**src/rtl/riscv_pkg.sv**
```systemverilog
// riscv_pkg: opcode constants, sequencer state, write-back select and trap-cause types
package riscv_pkg;
  localparam logic [4:0] OPC_LOAD     = 5'b00000;
  localparam logic [4:0] OPC_MISC_MEM = 5'b00011;
  localparam logic [4:0] OPC_OP_IMM   = 5'b00100;
  localparam logic [4:0] OPC_AUIPC    = 5'b00101;
  localparam logic [4:0] OPC_STORE    = 5'b01000;
  localparam logic [4:0] OPC_OP       = 5'b01100;
  localparam logic [4:0] OPC_LUI      = 5'b01101;
  localparam logic [4:0] OPC_BRANCH   = 5'b11000;
  localparam logic [4:0] OPC_JALR     = 5'b11001;
  localparam logic [4:0] OPC_JAL      = 5'b11011;

  typedef enum logic [2:0] {S_RST, S_FETCH, S_DECODE, S_EXEC, S_MEM, S_WB, S_TRAP} seq_state_t;
  typedef enum logic [1:0] {WB_ALU, WB_MEM, WB_PC4, WB_IMM} wb_sel_t;
  typedef enum logic [1:0] {TC_NONE, TC_ILLEGAL, TC_BUS} trap_cause_t;
  typedef enum logic [3:0] {C_NOP, C_LOAD, C_STORE, C_OP_IMM, C_OP, C_LUI, C_AUIPC, C_BRANCH, C_JAL, C_JALR} op_class_t;

  // unknown or FENCE opcodes fall into C_NOP: no ALU operands, no rf write, sequential PC
  function automatic op_class_t op_class(input logic [4:0] opc);
    case (opc)
      OPC_LOAD:   return C_LOAD;
      OPC_STORE:  return C_STORE;
      OPC_OP_IMM: return C_OP_IMM;
      OPC_OP:     return C_OP;
      OPC_LUI:    return C_LUI;
      OPC_AUIPC:  return C_AUIPC;
      OPC_BRANCH: return C_BRANCH;
      OPC_JAL:    return C_JAL;
      OPC_JALR:   return C_JALR;
      default:    return C_NOP;
    endcase
  endfunction
endpackage

```
**src/rtl/seq_timeout.sv**
```systemverilog
// seq_timeout: bus wait counter that flags the cycle a pending request would reach TIMEOUT
module seq_timeout #(
  parameter int TIMEOUT = 255
) (
  input  logic clk,
  input  logic rst,
  input  logic clr,
  input  logic inc,
  output logic expired
);
  localparam int W = $clog2(TIMEOUT + 1);
  logic [W-1:0] cnt_q, cnt_d;
  assign expired = inc && cnt_q == W'(TIMEOUT - 1);
  // next count: clear outside a memory phase, count unacknowledged request cycles
  always_comb cnt_d = clr ? '0 : inc ? cnt_q + 1'b1 : cnt_q;
  // wait counter register
  always_ff @(posedge clk or posedge rst)
    if (rst) cnt_q <= '0;
    else cnt_q <= cnt_d;
endmodule

```
**src/rtl/seq_ctrl.sv**
```systemverilog
// seq_ctrl: multi-cycle RV32I control sequencer; define SEQ_CTRL_FENCE_EN to run invalid MISC-MEM as a no-op
module seq_ctrl
  import riscv_pkg::*;
#(
  parameter int TIMEOUT = 255
) (
  input  logic       clk,
  input  logic       rst,
  input  logic [4:0] opcode,
  input  logic       invalid,
  input  logic       branch_taken,
  input  logic       mem_ack,
  output logic       mem_req,
  output logic       mem_we,
  output logic       mem_addr_sel,
  output logic       ir_load,
  output logic       alu_a_sel,
  output logic       alu_b_sel,
  output logic       rf_we,
  output logic [1:0] wb_sel,
  output logic       pc_load,
  output logic       pc_sel,
  output logic       trap,
  output logic [1:0] trap_cause
);
  seq_state_t  state_q;
  op_class_t   cls_q;
  trap_cause_t cause_q;
  logic        taken_q, illegal, in_mem, inc, expired, exec, wb, jump;
`ifdef SEQ_CTRL_FENCE_EN
  assign illegal = invalid && opcode != OPC_MISC_MEM;
`else
  assign illegal = invalid;
`endif
  assign in_mem = state_q == S_FETCH || state_q == S_MEM;
  assign inc    = in_mem && !mem_ack;

  seq_timeout #(.TIMEOUT(TIMEOUT)) u_timeout (
    .clk     (clk),
    .rst     (rst),
    .clr     (!in_mem),
    .inc     (inc),
    .expired (expired)
  );

  // sequencer: state, latched op class, branch outcome and sticky trap cause
  always_ff @(posedge clk or posedge rst)
    if (rst) begin
      state_q <= S_RST;
      cls_q   <= C_NOP;
      taken_q <= 1'b0;
      cause_q <= TC_NONE;
    end else
      case (state_q)
        S_RST:    state_q <= S_FETCH;
        S_FETCH:
          if (mem_ack) state_q <= S_DECODE;
          else if (expired) begin
            state_q <= S_TRAP;
            cause_q <= TC_BUS;
          end
        S_DECODE:
          if (illegal) begin
            state_q <= S_TRAP;
            cause_q <= TC_ILLEGAL;
          end else begin
            state_q <= S_EXEC;
            cls_q   <= op_class(opcode);
          end
        S_EXEC: begin
          taken_q <= branch_taken;
          state_q <= (cls_q == C_LOAD || cls_q == C_STORE) ? S_MEM : S_WB;
        end
        S_MEM:
          if (mem_ack) state_q <= S_WB;
          else if (expired) begin
            state_q <= S_TRAP;
            cause_q <= TC_BUS;
          end
        S_WB:     state_q <= S_FETCH;
        default:  state_q <= S_TRAP;
      endcase

  // control outputs decoded from state and latched fields; only ir_load sees mem_ack
  always_comb begin
    exec         = state_q == S_EXEC;
    wb           = state_q == S_WB;
    jump         = cls_q == C_JAL || cls_q == C_JALR;
    mem_req      = in_mem;
    mem_we       = state_q == S_MEM && cls_q == C_STORE;
    mem_addr_sel = state_q == S_MEM;
    ir_load      = state_q == S_FETCH && mem_ack;
    alu_a_sel    = exec && (cls_q == C_AUIPC || cls_q == C_JAL);
    alu_b_sel    = exec && (cls_q inside {C_LOAD, C_STORE, C_OP_IMM, C_JALR, C_AUIPC, C_JAL});
    rf_we        = wb && (cls_q inside {C_LOAD, C_OP, C_OP_IMM, C_AUIPC, C_LUI, C_JAL, C_JALR});
    wb_sel       = !wb ? WB_ALU : cls_q == C_LOAD ? WB_MEM : cls_q == C_LUI ? WB_IMM : jump ? WB_PC4 : WB_ALU;
    pc_load      = wb;
    pc_sel       = wb && (jump || (cls_q == C_BRANCH && taken_q));
    trap         = state_q == S_TRAP;
    trap_cause   = cause_q;
  end
endmodule

```
**config.mk**
```make
export PLATFORM = ihp-sg13g2
export DESIGN_NAME = seq_ctrl
export DESIGN_NICKNAME = d
export VERILOG_FILES = /design/src/rtl/riscv_pkg.sv /design/src/rtl/seq_timeout.sv /design/src/rtl/seq_ctrl.sv
export SDC_FILE = /design/constraint.sdc
export NUM_CORES = 1
export LEC_CHECK = 0
export ABC_AREA = 1
export ABC_CLOCK_PERIOD_IN_PS = 1500
export BUFFER_PORTS_ARGS = -buffer_cell sg13g2_buf_4
export CORE_MARGIN = 24
export CORE_UTILIZATION = 50
export CTS_CLUSTER_DIAMETER = 100
export DETAILED_ROUTE_END_ITERATION = 8
export PLACE_DENSITY = 0.73
export SYNTH_ARGS = -nofsm -noshare
export SYNTH_HDL_FRONTEND = slang
export SYNTH_HIERARCHICAL = 1
export SYNTH_SLANG_ARGS = --single-unit
export TNS_END_PERCENT = 20
```
**constraint.sdc**
```tcl
create_clock -name clk -period 1.5 [get_ports clk]
set_input_delay 0.3 -clock clk [delete_from_list [all_inputs] [get_ports clk]]
set_output_delay 0.3 -clock clk [all_outputs]
set_load 0.1 [all_outputs]
```
==> impl_metrics.toml, run 1 <==
[hold_path]
min_to = "taken_q$_DFFE_PP0P_"
holdPathStages = 2
min_from = "branch_taken"
hold_path.class = "in2reg"

[sta]
min_period_ns = 1.40
maxClockFrequency_mhz = 717
fin_worst_skew_ns = 0.00733
finalSetupViolCount = 0
slew-limit-headroom = 0.909
drv_fanout = 0
drv_slew = 0
worst_slew_pin_slew_ns = 0.228
setup_tns_ns = 0
hold_violations = 0
post-route-period-util = 0.930

[yosys]
ys_ff_latch = 18
synthMuxAreaShare = 0.00847
syn_avg_cell_area_um2 = 13.0
synth.distinct_cells = 23
yosysWarnings = 4
synthSimpleGateAreaFrac = 0.388
syn_inst = 165
synth_area_um2 = 2140
synth_compound_area_frac = 0.0855
synth_comb_area_leader = "simple AND/OR/NAND/NOR gates"
syn-num-nets = 175
synth_seq_area_share = 0.412
yosys.area_share.xor_xnor = 0.00677
ys.flop_type = "dfrbpq_1"

[layout]
final_area_um2 = 2560
fill_cells = 236
nets = 208
insertedDiodeCount = 0
drive_above_1_share = 0.328
area_delta_synth_final_pct = 19.6

[global_route]
grt.metal2_usage = 0.119
antenna_found_initial = 0
grtUsagemetal3 = 0.0669
metal4_usage = 0.000746
grt_pass1_wl_um = 6410
grt_pass1_vias = 1109
grt-ovfl-total = 0
grt_max_degree = 9
track_usage = 0.0450
gr-max-usage-layer = "Metal2"

[routing]
ant_nets = 0
vias_per_cell = 5.84
routedWlPerCell_um = 20.2
drt_iter0_markers = 53
drt_pass1_iterations = 4
wl_um = 4010
num_vias = 1156
drc = 0

[floorplan]
die_x_um = 113
coreArea_um2 = 3950
io_pins = 24
die_h_um = 113
initial_core_util = 0.543
die_area_um2 = 12900
num_rows = 16
n_tap_cell = 0

[clock_network]
cts.sinks = 18
numCtsBuffers = 5
cts-root-buf = "buf_2"
cts_hold_buf = 0
clk_latency_ns = 0.19
cts_tree = "done"
clk_pin_slew_ns = 0.06
clockBufferDepth = 2
cts.htree.levels = 2

[power]
switchingPower_mw = 0.125
switching_share = 0.149
p_int_mw = 0.716
p_clk_frac = 0.210
p_leak_nw = 95.0
pwr-share-seq = 0.748
cellPowerDensity_nw_per_um2 = 328
ir_drop_uv = 2320
p_comb_frac = 0.042

[outcome]
outcome = "completed"

[critical_path]
critPathSlowestCell = "dfrbpq_2"
required_ns = 1.57
r2r_end = "state_q[0]$_DFF_PP0_"
crit_fanout = 7
arrival_ns = 1.46
timing.rr.start = "state_q[1]$_DFF_PP0_"
startpoint_type = "flop"
regToRegSetupSlack_ns = 0.10
critical_path.top_delay_family = "simple AND/OR/NAND/NOR gates"
cp_num_buf_inv = 2
critical_path_class = "reg2reg"
rr_worst_depth = 12
crit_chain = "nor2_1 > nand2_2 > nand2_2 > inv_2 > nor2_2 > nand4_1 > nor4_1 > nand2_1 > inv_1 > nor2_1 > o21ai_1 > nand3_1"
cp.depth = 12
slowest_delay_ns = 0.24
end_kind = "flop"

[placement]
gp_congestion = 0.492
portBuffers = 23
dpl_cell_area_um2 = 2480
dp.final_hpwl_um = 3320

[job]
max_cap_viol_count = 0
[kinds of logic after synthesis]
family | after synthesis
and+or+nand+nor | 93
xor gates and xnor gates | 1
DFF | 18
muxes | 1
buffers and inverters | 33
AOI/OAI and AO/OA | 19
[synth_stat cells (2+ instances only)]
cell / count / share of area
a21oi_1: 9 / 0.038
a21oi_2: 2 / 0.014
dfrbpq_1: 18 / 0.41
inv_1: 22 / 0.056
inv_2: 8 / 0.027
inv_4: 2 / 0.010
nand2_1: 29 / 0.098
nand2_2: 9 / 0.046
nand2b_1: 2 / 0.0085
nand2b_2: 2 / 0.014
nand3_1: 12 / 0.051
nand4_1: 5 / 0.025
nor2_1: 15 / 0.051
nor2_2: 6 / 0.030
nor2b_1: 2 / 0.0085
nor2b_2: 3 / 0.018
nor3_1: 6 / 0.025
o21ai_1: 8 / 0.034
[layer usage]
layer / wire (um) / up-vias
Metal4: 105 / 0
Metal3: 1710 / 27
Metal1: - / 598
Metal2: 2200 / 531
Metal5: 0 / -
[through the flow]
step / std cells / power (mW) / hold WS, ns / util / setup slack (ns)
finish: 198 / 0.841 / 0.304 / 0.649 / 0.105
global route: 198 / 0.866 / 0.297 / 0.649 / -0.00176
floorplan: 165 / 0.654 / 0.274 / - / -0.0172
detailed placement: 189 / 0.675 / 0.293 / 0.629 / 0.0245
global placement: 189 / 0.674 / 0.293 / 0.629 / 0.127
CTS: 196 / 0.846 / 0.301 / 0.644 / 0.0224
[repair_timing]
| action | in CTS | in global routing |
|---|---|---|
| resized for setup | 1 | 2 |
| endpoints found under the setup margin | 1 | 5 |
| pin swaps | 0 | 2 |
| setup buffers | 0 | 2 |
[power by group through the flow]
| stage | clock [mW] | combinational (mW) | sequential, mW |
|---|---|---|---|
| detailed placement | 0 | 0.0356 | 0.639 |
| global placement | 0 | 0.0343 | 0.639 |
| floorplan | 0 | 0.0148 | 0.639 |
| finish | 0.177 | 0.0357 | 0.629 |
| CTS | 0.182 | 0.0358 | 0.628 |
| global route | 0.199 | 0.0397 | 0.627 |
[sequential cells by signal (all words and copies together) (netlist names)]
register	flops
u_timeout/cnt_q	8
cls_q	4
state_q	3
trap_cause	2
taken_q	1
[layout make-up]
type                            instances  area, um2  area share
Multi-Input combinational cell        114       1060       0.413
Sequential cell                        18        885       0.346
Timing Repair Buffer                   27        363       0.142
Inverter                               32        200      0.0779
Clock buffer                            5       45.4      0.0177
Clock inverter                          2       10.9     0.00425
[worst max path at each step]
stage | start | end | slack (ns)
3_5_place_dp | state_q[1]$_DFF_PP0_ | state_q[0]$_DFF_PP0_ | 0.02
6_report | state_q[1]$_DFF_PP0_ | state_q[0]$_DFF_PP0_ | 0.10
5_1_grt | state_q[1]$_DFF_PP0_ | state_q[0]$_DFF_PP0_ | -0.002
4_1_cts | state_q[0]$_DFF_PP0_ | state_q[0]$_DFF_PP0_ | 0.02
3_3_place_gp | state_q[1]$_DFF_PP0_ | state_q[0]$_DFF_PP0_ | 0.13
2_1_floorplan | state_q[1]$_DFF_PP0_ | rf_we | -0.02
[cells in the final DEF, fill, tap and decap left out, drive strengths merged]
cell / n
a21oi: 11
buf: 32
dfrbpq: 18
inv: 34
mux2: 1
nand2: 38
nand2b: 4
nand3: 12
nand4: 5
nor2: 21
nor2b: 5
nor3: 7
nor4: 1
o21ai: 8
xnor2: 1
Note: power is estimated with default switching activity, not from simulation.
==> inputs of run 2 (changes only) <==
--- a/config.mk
+++ b/config.mk
@@ -8,13 +8,11 @@
 export ABC_AREA = 1
 export ABC_CLOCK_PERIOD_IN_PS = 1500
 export BUFFER_PORTS_ARGS = -buffer_cell sg13g2_buf_4
-export CORE_MARGIN = 24
 export CORE_UTILIZATION = 50
 export CTS_CLUSTER_DIAMETER = 100
 export DETAILED_ROUTE_END_ITERATION = 8
-export PLACE_DENSITY = 0.73
+export PLACE_DENSITY = 0.74
 export SYNTH_ARGS = -nofsm -noshare
 export SYNTH_HDL_FRONTEND = slang
-export SYNTH_HIERARCHICAL = 1
 export SYNTH_SLANG_ARGS = --single-unit
 export TNS_END_PERCENT = 20
==> run 2 against run 1 <==
Net effect:
- power rose to 2.5 times the previous value
- critical path depth decreased by 7
- via count is 13% lower
- critical path type is now reg2out
==> impl_metrics.toml, run 2 <==
[floorplan]
die_h_um = 97.4
n_tap_cell = 0
coreArea_um2 = 3740
die_x_um = 97.4
num_rows = 16
die_area_um2 = 9490
initial_core_util = 0.520
io_pins = 24

[critical_path]
startpoint_type = "flop"
rr_worst_depth = 4
critical_path_class = "reg2out"
required_ns = 1.20
arrival_ns = 1.10
crit_fanout = 7
end_kind = "primary output"

[yosys]
syn-num-nets = 144
syn_inst = 134
synth_area_um2 = 1950
syn_avg_cell_area_um2 = 14.5
ys.flop_type = "dfrbpq_1"
synth_seq_area_share = 0.453
ys_top_cells_by_area = "dfrbpq_1 45%, o21ai_1 5.6%, inv_1 5.3%"
synth_top_area_frac = 0.453
yosysWarnings = 1
synth.distinct_cells = 25
yosysTopAreaCell = "dfrbpq_1"
synth_common_cells = "19 x inv_1, 18 x dfrbpq_1, 13 x nand2_1"
ys_ff_latch = 18
yosysMostFrequentCell = "inv_1"

[routing]
drt-metal2-wl_um = 2020
routedWlPerCell_um = 22.5
wl_metal3_um = 1580
drt_pass1_iterations = 4
drc = 0
ant_nets = 0
wl_um = 3730
vias_per_cell = 6.09
num_vias = 1011
wl_metal4_um = 127
drt_iter0_markers = 79

[hold_path]
hold_path.class = "in2reg"
holdPathStages = 3

[placement]
dp_cells = 159
portBuffers = 23
gp_congestion = 0.454
dpl_cell_area_um2 = 2300
dp.final_hpwl_um = 3000

[power]
p_total_mw = 2.12
p_leak_nw = 101
ir_drop_uv = 4010
cellPowerDensity_nw_per_um2 = 892

[layout]
final_common_cell = "buf_4"
instances_no_fill = 166
nets = 176
reg.largest.list = "u_timeout.cnt_q: 8 flops, cls_q: 4 flops, state_q: 3 flops"
layout_common_cells = "22 x buf_4, 17 x inv_1, 15 x dfrbpq_1"
drive_above_1_share = 0.307
insertedDiodeCount = 0
largest-register = "u_timeout.cnt_q"
area_delta_synth_final_pct = 22.1
largest_reg_flops = 8
final_area_um2 = 2380

[sta]
drv_slew = 0
slew-limit-headroom = 0.847
maxClockFrequency_mhz = 715
post-route-period-util = 0.933
worst_slew_pin_slew_ns = 0.383
fin_worst_skew_ns = 0.00547
hold_violations = 0
rsz0062_at_grt = "true"
drv_fanout = 0
min_period_ns = 1.40
finalSetupViolCount = 0

[global_route]
grt-ovfl-total = 0
grtUsagemetal3 = 0.0843
grt_pass1_wl_um = 6070
gr-max-usage-layer = "Metal2"
grt.metal2_usage = 0.169
track_usage = 0.0604
metal4_usage = 0
grt_pass1_vias = 989
antenna_found_initial = 0
grt_max_degree = 9

[clock_network]
numCtsBuffers = 5
post-cts-setup-buffer-count = 0
cts.htree.levels = 2
clockBufferDepth = 2
clk_latency_ns = 0.19
clk_pin_slew_ns = 0.06
cts_tree = "done"
cts.sinks = 18
cts-root-buf = "buf_2"

[outcome]
outcome = "completed"

[job]
max_cap_viol_count = 0
## run 2: per-stage QoR
step	hold WS [ns]	setup WS (ns)	setup TNS [ns]	util
4_1_cts	0.294	0.0974	0	0.630
3_5_place_dp	0.290	0.326	0	0.615
3_3_place_gp	0.285	0.341	0	0.615
6_report	0.300	0.101	0	0.635
5_1_grt	0.270	-0.000106	-0.000106	0.635
2_1_floorplan	0.275	-0.569	-2.81	-
## run 2: per-layer routing
layer | share of wire | vias to the layer above
Metal2 | 0.54 | 455
Metal3 | 0.42 | 24
Metal1 | - | 532
Metal4 | 0.034 | 0
Metal5 | 0 | -
## run 2: timing repair
| action | 4_1_cts | 5_1_grt |
|---|---|---|
| hold buffers | 0 | 0 |
| endpoints found under the setup margin | 0 | 4 |
| endpoints found under the hold margin | 0 | 0 |
| gates resized for setup | 0 | 3 |
## run 2: kinds of logic (layout without fill, tap and decap cells)
family	after synthesis	count (layout)	share of synthesized area
mux	1	1	0.00932
buf+inv	23	55	0.0895
flops	18	18	0.453
simple gates	68	68	0.328
compound gates	22	22	0.105
xor+xnor	2	2	0.0149
## run 2: final timing paths
path,from,end,slack [ns]
max,cls_q[0]$_DFFE_PP0P_,alu_b_sel,0.10
min in group asynchronous,rst,u_timeout.cnt_q[6]$_DFFE_PP0P_,0.35
min reg2reg,u_timeout.cnt_q[4]$_DFFE_PP0P_,u_timeout.cnt_q[4]$_DFFE_PP0P_,0.30
max reg2reg,state_q[1]$_DFF_PP0_,cls_q[0]$_DFFE_PP0P_,0.49
min,opcode[4],cls_q[3]$_DFFE_PP0P_,0.30
max in group asynchronous,rst,trap_cause[0]$_DFFE_PP0P_,0.84
## run 2: report_power, final
group          internal, mW  total [mW]  switching, mW
Clock                0.0703       0.179          0.109
Combinational         0.279       0.980          0.700
Sequential            0.851       0.962          0.111
Total                  1.20        2.12          0.920
## run 2: area by class of cell
cell class | count | area, um2
fillers | 194 | 1370
multi-input cells | 93 | 929
flip-flops and latches | 18 | 887
repair buffers | 26 | 365
inverters | 22 | 140
clock buffers | 5 | 45.4
clock inverters | 2 | 10.9
## run 2: critical path, cell delays in order, from the launching register on
cell	delay (ns)
dfrbpq_1	0.24
inv_1	0.16
nand3_1	0.14
nor2b_1	0.10
a21oi_1	0.08
buf_4	0.19
==> inputs of run 3 (changes only) <==
--- a/config.mk
+++ b/config.mk
@@ -8,10 +8,11 @@
 export ABC_AREA = 1
 export ABC_CLOCK_PERIOD_IN_PS = 1500
 export BUFFER_PORTS_ARGS = -buffer_cell sg13g2_buf_4
-export CORE_UTILIZATION = 50
+export CORE_MARGIN = 20
+export CORE_UTILIZATION = 45
 export CTS_CLUSTER_DIAMETER = 100
 export DETAILED_ROUTE_END_ITERATION = 8
-export PLACE_DENSITY = 0.74
+export PLACE_DENSITY = 0.68
 export SYNTH_ARGS = -nofsm -noshare
 export SYNTH_HDL_FRONTEND = slang
 export SYNTH_SLANG_ARGS = --single-unit
==> run 3 against run 2 <==
Net effect:
- wire length up 5.4%
- design area increased by 0.53%
- clock power increased by 6%
- flip-flop and latch count stayed put
- non-clock buffer count is 1 higher
- critical endpoint is now rf_we
- largest cell class unchanged
- largest power group unchanged
==> impl_metrics.toml, run 3 (synthesis gave the netlist of run 2 again) <==
[power]
p_leak_nw = 109
ir_drop_uv = 6480
cellPowerDensity_nw_per_um2 = 890

[floorplan]
die_h_um = 106
die_x_um = 106
coreArea_um2 = 3950
initial_core_util = 0.493
n_tap_cell = 0
num_rows = 16
io_pins = 24
die_area_um2 = 11200

[layout]
largest-register = "u_timeout.cnt_q"
area_delta_synth_final_pct = 22.7
reg.largest.list = "u_timeout.cnt_q: 8 flops, cls_q: 4 flops, state_q: 3 flops"
fill_cells = 224
drive_above_1_share = 0.304
layout_common_cells = "22 x buf_4, 17 x inv_1, 15 x dfrbpq_1"
insertedDiodeCount = 0
largest_reg_flops = 8
final_common_cell = "buf_4"
post-route-util = 0.605
final_area_um2 = 2390
nets = 177

[clock_network]
cts.sinks = 18
clockBufferDepth = 2
cts_tree = "done"
clk_latency_ns = 0.19
cts.htree.levels = 2
numCtsBuffers = 5
post-cts-setup-buffer-count = 0
cts-root-buf = "buf_2"
clk_pin_slew_ns = 0.06

[critical_path]
required_ns = 1.20
r2r_end = "cls_q[0]$_DFFE_PP0P_"
timing.rr.start = "state_q[1]$_DFF_PP0_"
end_kind = "primary output"
crit_chain = "inv_2 > nand3_1 > a21oi_2 > nand2b_1 > buf_4"
critical_path_class = "reg2out"
rr_worst_depth = 4
startpoint_type = "flop"
slowest_delay_ns = 0.22
regToRegSetupSlack_ns = 0.51
crit_fanout = 7
critPathSlowestCell = "dfrbpq_1"
arrival_ns = 1.08

[outcome]
outcome = "completed"

[routing]
drt-metal2-wl_um = 2160
num_vias = 1040
ant_nets = 0
wl_metal4_um = 81
wl_metal3_um = 1690
routedWlPerCell_um = 23.4
drt_pass1_iterations = 4
wl_um = 3930
drc = 0
vias_per_cell = 6.19
drt_iter0_markers = 33

[job]
max_cap_viol_count = 0

[sta]
slew-limit-headroom = 0.851
setup_tns_ns = 0
hold_violations = 0
finalSetupViolCount = 0
min_period_ns = 1.38
drv_fanout = 0
fin_worst_skew_ns = 0.00950
worst_slew_pin_slew_ns = 0.375
rsz0062_at_grt = "false"
worst_slack_ns = 0.118
post-route-period-util = 0.921
drv_slew = 0
maxClockFrequency_mhz = 724

[hold_path]
hold_path.class = "in2reg"
holdPathStages = 3
min_from = "opcode[4]"
min_to = "cls_q[3]$_DFFE_PP0P_"

[global_route]
grt_pass1_wl_um = 6180
grt_pass1_vias = 964
grt-ovfl-total = 0
grt_max_degree = 9
antenna_found_initial = 0
track_usage = 0.0518

[placement]
dp.final_hpwl_um = 3150
portBuffers = 23
gp_congestion = 0.470
dp_slack_ns = 0.301
dpl_cell_area_um2 = 2310
-- run 3: cell type report --
type,instances,area (um2),area share
multi-input combinational,93,927,0.388
timing repair buffer,27,372,0.156
inverter,22,140,0.0585
sequential,18,887,0.371
clock buffer,6,52.6,0.0220
clock inverter,2,10.9,0.00456
-- run 3: what timing repair did --
| item | in CTS | in global routing |
|---|---|---|
| hold buffers | 0 | 0 |
| resized for setup | 0 | 3 |
| setup endpoints to repair | 0 | 2 |
-- run 3: where the power goes --
group          switching, mW  internal (mW)
Combinational          0.697          0.284
Sequential             0.106          0.850
Clock                  0.111         0.0777
-- run 3: critical path: cells and delay by family (launching register included) --
family	cells	cell delay [ns]
simple gates	2	0.29
flops	1	0.22
buf+inv	2	0.26
compound gates	1	0.13
-- run 3: metal layers --
layer / track usage / vias to the layer above / share of wire
Metal5: 0 / - / 0
Metal4: 0 / 0 / 0.021
Metal3: 0.0777 / 24 / 0.43
Metal2: 0.137 / 484 / 0.55
Metal1: - / 532 / -
-- run 3: worst max-delay path by stage --
stage	startpoint	to	slack [ns]	cells past startpoint
after floorplan	state_q[2]$_DFF_PP0_	rf_we	-0.57	6
after global placement	mem_ack	ir_load	0.34	4
after detailed placement	cls_q[0]$_DFFE_PP0P_	alu_b_sel	0.30	5
after CTS	cls_q[2]$_DFFE_PP0P_	alu_b_sel	0.07	6
after global routing	state_q[0]$_DFF_PP0_	mem_we	0.01	6
final	cls_q[1]$_DFFE_PP0P_	rf_we	0.12	5
-- run 3: per-stage QoR --
stage / power (mW) / hold WS [ns] / instances
after global placement: 1.92 / 0.284 / 160
after detailed placement: 1.93 / 0.299 / 160
after global routing: 2.23 / 0.264 / 168
after floorplan: 1.72 / 0.275 / 134
after CTS: 2.12 / 0.276 / 168
final: 2.13 / 0.283 / 168
